### src/rtl/rock_ramp_sequencer.sv
// Rock ramp sequencer: moves the rocking amplitude/frequency settings one
// step at a time toward a requested target at a tick-derived rate, dwells at
// the target, supports a ramp-to-zero stop and a latched fault state.
module rock_ramp_sequencer #(
    parameter int STEP_TICKS  = 4,
    parameter int DWELL_TICKS = 8
) (
    input  logic       clk,
    input  logic       reset,
    input  logic       tick,
    input  logic [2:0] tgt_amp,
    input  logic [2:0] tgt_freq,
    input  logic       tgt_valid,
    output logic       tgt_ready,
    input  logic       stop,
    input  logic       error_in,
    output logic [2:0] amp,
    output logic [2:0] freq,
    output logic       busy,
    output logic       settled,
    output logic       fault
);

    typedef enum logic [2:0] {
        IDLE     = 3'd0,
        RAMP     = 3'd1,
        DWELL    = 3'd2,
        STOPPING = 3'd3,
        FAULT    = 3'd4
    } state_t;

    localparam logic [7:0] STEP_LAST  = 8'(STEP_TICKS - 1);
    localparam logic [7:0] DWELL_LAST = 8'(DWELL_TICKS - 1);

    state_t     state, next_state;
    logic [2:0] next_amp, next_freq;
    logic [2:0] goal_amp, goal_freq, next_goal_amp, next_goal_freq;
    logic [7:0] tick_cnt, next_tick_cnt;
    logic       next_settled;
    logic       step_due;

    // One unit toward the goal; holds when already there, so no overshoot or wrap.
    function automatic logic [2:0] step_toward(input logic [2:0] cur, input logic [2:0] goal);
        if (cur < goal)
            return cur + 3'd1;
        else if (cur > goal)
            return cur - 3'd1;
        else
            return cur;
    endfunction

    assign tgt_ready = (state == IDLE) & ~stop & ~error_in;
    assign busy      = (state != IDLE);
    assign fault     = (state == FAULT);
    assign step_due  = tick && (tick_cnt == STEP_LAST);

    // State register and all datapath registers, cleared asynchronously.
    always_ff @(posedge clk or negedge reset) begin
        if (!reset) begin
            state     <= IDLE;
            amp       <= 3'd0;
            freq      <= 3'd0;
            goal_amp  <= 3'd0;
            goal_freq <= 3'd0;
            tick_cnt  <= 8'd0;
            settled   <= 1'b0;
        end else begin
            state     <= next_state;
            amp       <= next_amp;
            freq      <= next_freq;
            goal_amp  <= next_goal_amp;
            goal_freq <= next_goal_freq;
            tick_cnt  <= next_tick_cnt;
            settled   <= next_settled;
        end
    end

    // Next-state and next-register logic; error overrides everything after the case.
    always_comb begin
        next_state     = state;
        next_amp       = amp;
        next_freq      = freq;
        next_goal_amp  = goal_amp;
        next_goal_freq = goal_freq;
        next_tick_cnt  = tick_cnt;
        next_settled   = settled;

        case (state)
            IDLE: begin
                if (stop) begin
                    // Already at zero means nothing to ramp down: stay idle
                    // so a held stop does not bounce between states.
                    next_goal_amp  = 3'd0;
                    next_goal_freq = 3'd0;
                    next_tick_cnt  = 8'd0;
                    next_settled   = 1'b0;
                    if (amp != 3'd0 || freq != 3'd0)
                        next_state = STOPPING;
                end else if (tgt_valid && tgt_ready) begin
                    next_goal_amp  = tgt_amp;
                    next_goal_freq = tgt_freq;
                    next_tick_cnt  = 8'd0;
                    next_settled   = 1'b0;
                    next_state     = RAMP;
                end
            end
            RAMP: begin
                if (stop) begin
                    next_goal_amp  = 3'd0;
                    next_goal_freq = 3'd0;
                    next_tick_cnt  = 8'd0;
                    next_settled   = 1'b0;
                    next_state     = STOPPING;
                end else if (amp == goal_amp && freq == goal_freq) begin
                    next_tick_cnt = 8'd0;
                    next_state    = DWELL;
                end else if (step_due) begin
                    next_amp      = step_toward(amp, goal_amp);
                    next_freq     = step_toward(freq, goal_freq);
                    next_tick_cnt = 8'd0;
                end else if (tick) begin
                    next_tick_cnt = tick_cnt + 8'd1;
                end
            end
            DWELL: begin
                if (stop) begin
                    next_goal_amp  = 3'd0;
                    next_goal_freq = 3'd0;
                    next_tick_cnt  = 8'd0;
                    next_settled   = 1'b0;
                    next_state     = STOPPING;
                end else if (tick) begin
                    if (tick_cnt == DWELL_LAST) begin
                        next_tick_cnt = 8'd0;
                        next_settled  = 1'b1;
                        next_state    = IDLE;
                    end else begin
                        next_tick_cnt = tick_cnt + 8'd1;
                    end
                end
            end
            STOPPING: begin
                if (amp == 3'd0 && freq == 3'd0) begin
                    next_tick_cnt = 8'd0;
                    next_state    = IDLE;
                end else if (step_due) begin
                    next_amp      = step_toward(amp, goal_amp);
                    next_freq     = step_toward(freq, goal_freq);
                    next_tick_cnt = 8'd0;
                end else if (tick) begin
                    next_tick_cnt = tick_cnt + 8'd1;
                end
            end
            FAULT: begin
                next_amp  = 3'd0;
                next_freq = 3'd0;
            end
            default: next_state = IDLE;
        endcase

        if (error_in) begin
            next_state    = FAULT;
            next_amp      = 3'd0;
            next_freq     = 3'd0;
            next_settled  = 1'b0;
            next_tick_cnt = 8'd0;
        end
    end

endmodule

### config.mk
export PLATFORM = ihp-sg13g2
export DESIGN_NAME = rock_ramp_sequencer
export DESIGN_NICKNAME = d
export VERILOG_FILES = /design/src/rtl/rock_ramp_sequencer.sv
export SDC_FILE = /design/constraint.sdc
export NUM_CORES = 1
export LEC_CHECK = 0
export ABC_CLOCK_PERIOD_IN_PS = 1600
export BUFFER_PORTS_ARGS = -buffer_cell sg13g2_buf_2
export CAP_MARGIN = 20
export CORE_AREA = 20 20 119 122
export CTS_BUF_LIST = sg13g2_buf_8
export DETAILED_ROUTE_END_ITERATION = 6
export DIE_AREA = 0 0 139 142
export PLACE_DENSITY = 0.63
export RECOVER_POWER = 100
export SKIP_CTS_REPAIR_TIMING = 1
export SLEW_MARGIN = 20
export SYNTH_ARGS = -nofsm -noshare
export SYNTH_HDL_FRONTEND = slang
export SYNTH_SLANG_ARGS = --single-unit
### constraint.sdc
create_clock -name clk -period 1.6 [get_ports clk]
set_clock_uncertainty 0.2 [all_clocks]
set_input_delay 0.4 -clock clk [delete_from_list [all_inputs] [get_ports clk]]
set_output_delay 0.4 -clock clk [all_outputs]
set_load 0.05 [all_outputs]
==> summary.md, run 1 <==
| Metric | Value |
|---|---|
| Worst Path Arrival | 0.92 ns |
| First-pass GRT wire length | 10,610 µm |
| Critical R2R Capture | tick_cnt[1] |
| Port-buffer cells | 21 |
| Finished Cell Area | 3747 µm² |
| Max-slew headroom | 89.45% |
| Clock-pin slew of the registers on the worst-case setup and hold paths | 0.03 ns |
| Share of layout cells above drive strength 1 | 9.894% |
| Worst r2r src | amp[2] |
| Post-Route WL | 6541 µm |
| Syn_nets | 244 |
| Synth top area share | 35.03% |
| Flop2flop setup slack | 0.13 ns |
| Final Critical Period | 1.523 ns |
| Seq/Total Area, Yosys | 35.03% |
| Antenna violations before repair | 0 |
| Synth Warn # | 1 |
| Cell area after synthesis | 3357 µm² |
| Vias in the first global route | 1,783 |
| Std cell rows | 26 |
| CP required | 1.00 ns |
| Total Routing Usage GR | 4.639% |
| I/O pin cnt | 22 |
| WS Path Type | in2out |
| Crit-path cells | buf_2 -> nor4_2 -> and2_1 -> buf_8 |
| H-tree depth | 2 |
| Crit Path Max Fanout | 8 |
| Clk sinks | 24 |
| Post-DRT Antenna Nets | 0 |
| Core ar. | 9671 µm² |
| Final setup violation count | 0 |
| Nets | 297 |
| PD cells | 521.3 nW/µm² |
| R2r worst-path depth | 6 |
| Synth area leaders | dfrbpq_1 (35%), a21oi_1 (5.7%), o21ai_1 (5.4%) |
| Starting Density | 34.71% |
| Fin Hold WS | 0.09755 ns |
| Most common cell after layout, fill and taps aside | buf_1 |
| Hold Vio Cnt, Final | 0 |
| Total CTS buffers | 5 |
| Worst setup SP type | input pin |
| RePlAce Congestion | 0.4749 |
| Post-route DRC | 0 |
| Placed Instance Area | 3642 µm² |
| Post-Syn Instances | 232 |
| CTS max path bufs | 2 |
| Slew Limit Fails | 0 |
| Antenna fix cells | 0 |
| Syn avg cell area | 14.47 µm² |
| Die area | 19,740 µm² |
| Drt first pass iters | 4 |
| CP endpoint kind | output port |
| Status | complete, no violations |
| Via count | 1,727 |
| Leak Pwr | 0.3834 µW |
| Post-synthesis cell type count | 34 |
| Tapcell Cnt | 0 |
| P&R area growth vs syn | 11.62% |
| WHS Endpoint | tick_cnt[4] |
| Unrepaired setup endpoints after global routing | false |
| Metal3 Wirelength | 2938 µm |
| Die height | 142 µm |
| Critical Path Max Stage Delay | 0.17 ns |
| Routed length on Metal2 | 3510 µm |
| Slew @ Worst Pin | 0.2645 ns |
| CTS root buffer | buf_8 |
| Die width | 139 µm |
| FMAX | 0.6567 GHz |
| Max Cap Viol | 0 |
| Post-DR wirelength/cell | 23.11 µm |
| Hpwl dp | 5200 µm |
| Largest net degree at the start of global routing | 9 |
| Area leader, netlist | dfrbpq_1 |
| Hold path cells | 2 |
| Worst-Skew Late Latency | 0.14 ns |
| Synth Register Bits | 24 |
| Slowest-stage cell, CP | nor4_2 |
| Most frequent cells in the layout | buf_1 (45), dfrbpq_1 (24), a21oi_1 (21), o21ai_1 (20), and2_1 (15) |
| Tot Pwr | 1953 µW |
| Hold Crit Start | tick_cnt[4] |
| Max-fanout violation count | 0 |
| Metal4 WL | 92 µm |
| Worst Hold Class | reg2reg |
| TritonCTS clock tree | built |
| First-iteration detailed-routing DRC count | 103 |
| CP startpoint | stop |
| Final Cycle Share | 95.17% |
| Worst vdd ir | 2.762 mV |
| Via/cell ratio | 6.102 |
| GRT Residual Overflow | 0 |
-- sequential cells by signal (all words and copies together) (netlist names) --
signal,cells
goal_amp,3
settled,1
freq,3
tick_cnt,8
state,3
goal_freq,3
amp,3
-- final cells by class --
type	instances	area (µm²)
clock buffer	5	117.9
fill	631	5924
inverter	13	70.76
multi-input combinational	184	1932
sequential	24	1176
timing repair buffer	57	450.0
-- worst max-delay path: cells and delay by family --
kind / cells / cell delay (ns)
buffers and inverters: 2 / 0.21
and+or+nand+nor: 2 / 0.32
-- layer usage --
metal   GRT usage, %  part of all wire, %
Metal4             0                  1.4
Metal3         7.539                   45
Metal5             0                    0
Metal2         11.55                   54
-- metrics by stage --
| step | util (%) | instances | setup slack [ns] | setup TNS, ns |
|---|---|---|---|---|
| after floorplan | - | 232 | 0.07890 | 0 |
| after global placement | 37.65 | 278 | 0.01651 | 0 |
| after detailed placement | 37.65 | 278 | -0.002133 | -0.002133 |
| after CTS | 38.87 | 283 | -0.003351 | -0.003351 |
| after global routing | 38.74 | 283 | 0.03108 | 0 |
| final | 38.74 | 283 | 0.07727 | 0 |
-- where the power goes --
| group | switching [µW] | total (µW) | internal (µW) |
|---|---|---|---|
| clock | 149 | 380 | 231 |
| combinational | 345 | 621 | 276 |
| sequential | 53.6 | 952 | 898 |
-- worst max path at each step --
stage | endpoint | slack, ns
2_1_floorplan | state[1] | 0.08
3_3_place_gp | tgt_ready | 0.02
3_5_place_dp | tgt_ready | -0.002
4_1_cts | tgt_ready | -0.003
5_1_grt | tick_cnt[1] | 0.03
6_report | tgt_ready | 0.08
-- synth_stat cells, drive strengths merged --
cell and n:
dfrbpq 24, a21oi 23, o21ai 20, and2 15, nor2 14, inv 13, buf 11, nor2b 11
nor3 11, nand2 10, mux2 9, nand2b 9, nor4 9, nand3 8, a22oi 7, or2 7
xnor2 7, nand3b 5, a21o 4, and3 4, nand4 4, a221oi 2, xor2 2, and4 1
or3 1, or4 1
-- cells by family (layout without fill, tap and decap cells) --
group                     after synthesis  count (layout)  share of synthesized area [%]
buffers and inverters                  24              75                          7.514
xor gates and xnor gates                9               9                          3.892
AOI/OAI and AO/OA                      56              56                          16.64
DFF                                    24              24                          35.03
and+or+nand+nor                       110             110                          32.06
muxes                                   9               9                          4.865
Power figures use the tool's default switching activity.
==> run 2: changes to the inputs <==
--- a/config.mk
+++ b/config.mk
@@ -8,11 +8,13 @@
 export ABC_CLOCK_PERIOD_IN_PS = 1600
 export BUFFER_PORTS_ARGS = -buffer_cell sg13g2_buf_2
 export CAP_MARGIN = 20
-export CORE_AREA = 20 20 119 122
+export CELL_PAD_IN_SITES_DETAIL_PLACEMENT = 0
+export CELL_PAD_IN_SITES_GLOBAL_PLACEMENT = 1
+export CORE_AREA = 20 20 129 132
 export CTS_BUF_LIST = sg13g2_buf_8
 export DETAILED_ROUTE_END_ITERATION = 6
-export DIE_AREA = 0 0 139 142
-export PLACE_DENSITY = 0.63
+export DIE_AREA = 0 0 149 152
+export PLACE_DENSITY = 0.65
 export RECOVER_POWER = 100
 export SKIP_CTS_REPAIR_TIMING = 1
 export SLEW_MARGIN = 20
==> run 2 against run 1 <==
Critical path depth is 1 higher. Sequential share of layout area is 0.076 points lower. Final area is 0.24% higher. Cell count stayed put. Total power is 0.16% higher. Setup slack worse by 0.024 ns. Flip-flop and latch count stayed put. Combinational power hardly changed. Non-clock buffer count stayed put. Highest routed layer unchanged. Worst hold slack better by 0.0085 ns. Die area is 15% higher.
==> summary.md, run 2 (synthesis results as in run 1) <==
| Metric | Value |
|---|---|
| Status | complete, no violations |
| Worst r2r src | amp[1] |
| Post-route DRC | 0 |
| FMAX | 0.6466 GHz |
| Final Cycle Share | 96.67% |
| Final WS setup | 0.05334 ns |
| WS Path Type | in2out |
| Via count | 1,764 |
| Flop2flop setup slack | 0.11 ns |
| Post-DRT Antenna Nets | 0 |
| Worst setup SP type | input pin |
| CP required | 1.00 ns |
| Max Cap Viol | 0 |
| Leak Pwr | 0.4921 µW |
| Delay-heaviest family, CP | buffers and inverters |
| H-tree depth | 2 |
| Slowest-stage cell, CP | and2_2 |
| First-iteration detailed-routing DRC count | 63 |
| Slew @ Worst Pin | 0.2383 ns |
| Hold Vio Cnt, Final | 0 |
| Most common cell after layout, fill and taps aside | buf_1 |
| Final Critical Period | 1.547 ns |
| CP endpoint kind | output port |
| Unrepaired setup endpoints after global routing | false |
| Layout fillers | 791 |
| Metal3 Wirelength | 3122 µm |
| Worst vdd ir | 5.650 mV |
| WP depth | 5 |
| CP startpoint | stop |
| Max-fanout violation count | 0 |
| Routed length on Metal2 | 3412 µm |
| CTS max path bufs | 2 |
| TritonCTS clock tree | built |
| Port-buffer cells | 21 |
| Worst Hold Class | reg2reg |
| P&R area growth vs syn | 11.89% |
| Final core occ | 32.71% |
| Die height | 152 µm |
| Die area | 22,650 µm² |
| Metal4 WL | 97 µm |
| Crit-path cells | buf_2 -> buf_1 -> nor4_2 -> and2_2 -> buf_4 |
| Nets | 297 |
| Most frequent cells in the layout | buf_1 (42), dfrbpq_1 (24), a21oi_1 (21), o21ai_1 (20) |
| Slew Limit Fails | 0 |
| Crit Path Max Fanout | 7 |
| Largest net degree at the start of global routing | 9 |
| Total CTS buffers | 5 |
| PD cells | 520.9 nW/µm² |
| Final setup violation count | 0 |
| Post-DR wirelength/cell | 23.43 µm |
| Core ar. | 11,480 µm² |
| Worst slack at placement | -0.01307 ns |
| Total Routing Usage GR | 4.128% |
| Antenna fix cells | 0 |
| Max reg flops | 8 |
| Worst Path Arrival | 0.95 ns |
| Vias in the first global route | 1,852 |
| CTS root buffer | buf_8 |
| Share of layout cells above drive strength 1 | 11.66% |
| Largest reg by FF count | tick_cnt |
| R2r worst-path depth | 6 |
| Clock-pin slew of the registers on the worst-case setup and hold paths | 0.03 ns |
| Area of the multi-input gates | 1945 µm² |
| Die width | 149 µm |
| Max-slew headroom | 90.49% |
| CP bufs+invs | 3 |
| Worst-Skew Late Latency | 0.14 ns |
| I/O pin cnt | 22 |
| Via/cell ratio | 6.233 |
| Post-Route WL | 6632 µm |
| Register Area | 1176 µm² |
| First-pass GRT wire length | 10,920 µm |
| Tapcell Cnt | 0 |
| End of the critical path | tgt_ready |
| Starting Density | 29.24% |
| GRT Residual Overflow | 0 |
| Hpwl dp | 5283 µm |
| Antenna violations before repair | 0 |
| Critical R2R Capture | state[1] |
| Clk sinks | 24 |
| Std cell rows | 28 |
| Critical Path Max Stage Delay | 0.14 ns |
| RePlAce Congestion | 0.4815 |
| Drt first pass iters | 4 |
run 2: metrics by stage:
step | instance area (µm²) | hold WS (ns) | total power (µW) | setup TNS (ns) | cells
after floorplan | 3369 | 0.07412 | 1418 | 0 | 232
after global placement | 3634 | 0.09315 | 1581 | 0 | 276
after detailed placement | 3634 | 0.09819 | 1585 | -0.01307 | 276
after CTS | 3752 | 0.1071 | 1972 | 0 | 281
after global routing | 3756 | 0.1246 | 2062 | 0 | 283
final | 3756 | 0.1060 | 1956 | 0 | 283
run 2: worst min-delay path by stage:
stage | cells past startpoint | start | slack [ns] | end
after floorplan | 2 | tick_cnt[4] | 0.07 | tick_cnt[4]
after global placement | 2 | tick_cnt[4] | 0.09 | tick_cnt[4]
after detailed placement | 2 | tick_cnt[6] | 0.1 | tick_cnt[6]
after CTS | 2 | tick_cnt[6] | 0.11 | tick_cnt[6]
after global routing | 2 | tick_cnt[4] | 0.12 | tick_cnt[4]
final | 2 | tick_cnt[6] | 0.11 | tick_cnt[6]
run 2: layout make-up:
cell class                 count  area share (%)
inverter                      13           1.884
timing repair buffer          57           11.88
multi-input combinational    184           51.79
clock buffer                   5           3.140
sequential                    24           31.30
run 2: report_power, final:
group / total (µW) / switching, µW / internal, µW
Clock: 383 / 152 / 231
Combinational: 619 / 342 / 277
Sequential: 955 / 56.2 / 898
Total: 1960 / 550 / 1410
run 2: worst reg2reg max path: stages (launching register included):
cell and delay (ns):
dfrbpq_1 0.28, xnor2_1 0.15, and3_1 0.15, a21oi_2 0.12, o21ai_1 0.20, nand4_1 0.15, a22oi_1 0.11
run 2: layer usage:
metal	share of wire [%]	GRT usage [%]
Metal4	1.5	0
Metal5	0	0
Metal3	47	6.999
Metal2	51	9.777
==> run 3: changes to the inputs <==
--- a/config.mk
+++ b/config.mk
@@ -14,8 +14,10 @@
 export CTS_BUF_LIST = sg13g2_buf_8
 export DETAILED_ROUTE_END_ITERATION = 6
 export DIE_AREA = 0 0 149 152
+export GPL_TIMING_DRIVEN = 0
 export PLACE_DENSITY = 0.65
 export RECOVER_POWER = 100
+export SETUP_SLACK_MARGIN = 0.5
 export SKIP_CTS_REPAIR_TIMING = 1
 export SLEW_MARGIN = 20
 export SYNTH_ARGS = -nofsm -noshare
==> run 3 against run 2 <==
Flip-flop and latch count did not move. Core utilization grew 6.2 points. Register-to-register slack worse by 0.05 ns. Global-route usage up 0.084 points. Cell count up 7.8%. Routed wire length is 11% higher. Clock-buffer cell count did not move. Sequential share of layout area down 4.7 points. Maximum frequency about the same. Critical path depth up 5. Combinational power is 29% higher. Largest cell class unchanged. Highest routed layer unchanged.
==> summary.md, run 3 (synthesis results as in run 1) <==
| Metric | Value |
|---|---|
| Worst r2r src | amp[1] |
| Most common cell after layout, fill and taps aside | buf_1 |
| Hold path cells | 2 |
| Vias in the first global route | 1,801 |
| Share of layout cells above drive strength 1 | 26.23% |
| Final Cycle Share | 96.64% |
| Max-fanout violation count | 0 |
| Max Cap Viol | 0 |
| Delay-heaviest family, CP | simple AND/OR/NAND/NOR gates |
| Worst setup SP type | input pin |
| I/O pin cnt | 22 |
| FMAX | 0.6467 GHz |
| WP depth | 10 |
| Antenna fix cells | 0 |
| Fin Hold WS | 0.1118 ns |
| Via/cell ratio | 6.115 |
| Max-slew headroom | 88.48% |
| Flop2flop setup slack | 0.06 ns |
| Highest routed layer | Metal4 |
| CP bufs+invs | 4 |
| Worst-Skew Late Latency | 0.15 ns |
| Nets | 316 |
| Hold Crit Start | tick_cnt[6] |
| Critical R2R Capture | state[1] |
| CP required | 1.42 ns |
| Layout fillers | 747 |
| Crit Path Max Fanout | 4 |
| First-pass GRT wire length | 11,040 µm |
| Tapcell Cnt | 0 |
| Total CTS buffers | 5 |
| Metal4 WL | 119 µm |
| Die width | 149 µm |
| Slew @ Worst Pin | 0.2889 ns |
| Final core occ | 38.89% |
| Largest reg by FF count | tick_cnt |
| Most frequent cells in the layout | buf_1 (35), o21ai_1 (20), buf_8 (19), buf_2 (18), dfrbpq_1 (18) |
| Total Routing Usage GR | 4.212% |
| PD cells | 481.9 nW/µm² |
| Clk sinks | 24 |
| Routed length on Metal2 | 3926 µm |
| Slowest-stage cell, CP | nor4_2 |
| Via count | 1,865 |
| Hold Vio Cnt, Final | 0 |
| Hpwl dp | 5323 µm |
| Unrepaired setup endpoints after global routing | true |
| Critical Path Max Stage Delay | 0.19 ns |
| Antenna violations before repair | 0 |
| Metal3 Wirelength | 3338 µm |
| Post-DRT Antenna Nets | 0 |
| H-tree depth | 2 |
| Die height | 152 µm |
| CTS max path bufs | 2 |
| Post-Layout Cell Count | 305 |
| Leak Pwr | 0.4682 µW |
| Starting Density | 29.24% |
| Crit-path cells | buf_16 -> buf_16 -> buf_16 -> nor4_2 -> nand3b_1 -> nand3b_1 -> o21ai_1 -> buf_2 -> and2_1 -> nor3_2 |
| First-iteration detailed-routing DRC count | 97 |
| Largest net degree at the start of global routing | 9 |
| Post-route DRC | 0 |
| Dpl cells | 265 |
| WHS Endpoint | tick_cnt[6] |
| Drt first pass iters | 4 |
| Clock-pin slew of the registers on the worst-case setup and hold paths | 0.04 ns |
| Status | complete, no violations |
| TritonCTS clock tree | built |
| RePlAce Congestion | 0.4776 |
| Core ar. | 11,480 µm² |
| Slew Limit Fails | 0 |
| Std cell rows | 28 |
| Worst vdd ir | 3.884 mV |
| Tot Pwr | 2152 µW |
| Most frequent CP cell | buf_16 |
| Port-buffer cells | 20 |
| Post-Route WL | 7384 µm |
| R2r worst-path depth | 7 |
| P&R area growth vs syn | 33.03% |
| Max reg flops | 8 |
| Final setup violation count | 0 |
| CP endpoint kind | flip-flop |
| WS Path Type | in2reg |
| Final Critical Period | 1.546 ns |
| Post-DR wirelength/cell | 24.21 µm |
| GRT Residual Overflow | 0 |
| CTS root buffer | buf_8 |
| Worst Path Arrival | 1.37 ns |
| Die area | 22,650 µm² |
| Worst Hold Class | reg2reg |
[run 3: cell count changes in the layout (fill, tap and decap cells not counted), moves of 6 or more]
cell      delta
buf_16       +6
buf_8       +14
buf_1        -7
dfrbpq_2     +6
dfrbpq_1     -6
[run 3: routing by layer]
| layer | global-route usage (%) | vias up |
|---|---|---|
| Metal5 | 0 | - |
| Metal4 | 0 | 0 |
| Metal3 | 7.172 | 23 |
| Metal2 | 9.936 | 862 |
| Metal1 | - | 980 |
[run 3: cell type report]
cell class              instances  area (µm²)  share of cell area [%]
repair buffers                 65       789.3                   17.68
flip-flops and latches         24        1187                   26.57
plain buffers                  11       274.0                   6.136
clock inverters                 3       16.33                  0.3657
multi-input cells             184        2003                   44.86
clock buffers                   5       117.9                   2.641
inverters                      13       78.02                   1.747
[run 3: how the worst max path moves through the flow]
stage / to / slack (ns) / startpoint
global placement: tgt_ready / -0.14 / stop
finish: tick_cnt[4] / 0.05 / error_in
floorplan: tgt_ready / 0.11 / stop
detailed placement: tgt_ready / -0.31 / stop
CTS: tgt_ready / -0.38 / state[1]
global route: state[1] / -0.03 / amp[1]
[run 3: worst min-delay path, delay by kind of cell, from the launching register on]
family           cells  cell delay (ns)
AO/OA/AOI/OAI        1             0.05
flip-flops           1             0.19
AND/OR/NAND/NOR      1             0.04
[run 3: through the flow]
step / TNS [ns] / instance area [µm²] / setup WS [ns]
2_1_floorplan: 0 / 3498 / 0.1054
3_3_place_gp: -0.2972 / 3680 / -0.1401
3_5_place_dp: -2.278 / 3774 / -0.3135
4_1_cts: -0.9470 / 3908 / -0.3809
5_1_grt: -0.1849 / 4465 / -0.03228
6_report: 0 / 4465 / 0.05375
[run 3: power breakdown]
group	total (µW)	internal, µW	switching [µW]
Combinational	799	405	394
Sequential	946	902	44.4
Clock	406	237	169
Total	2150	1540	607
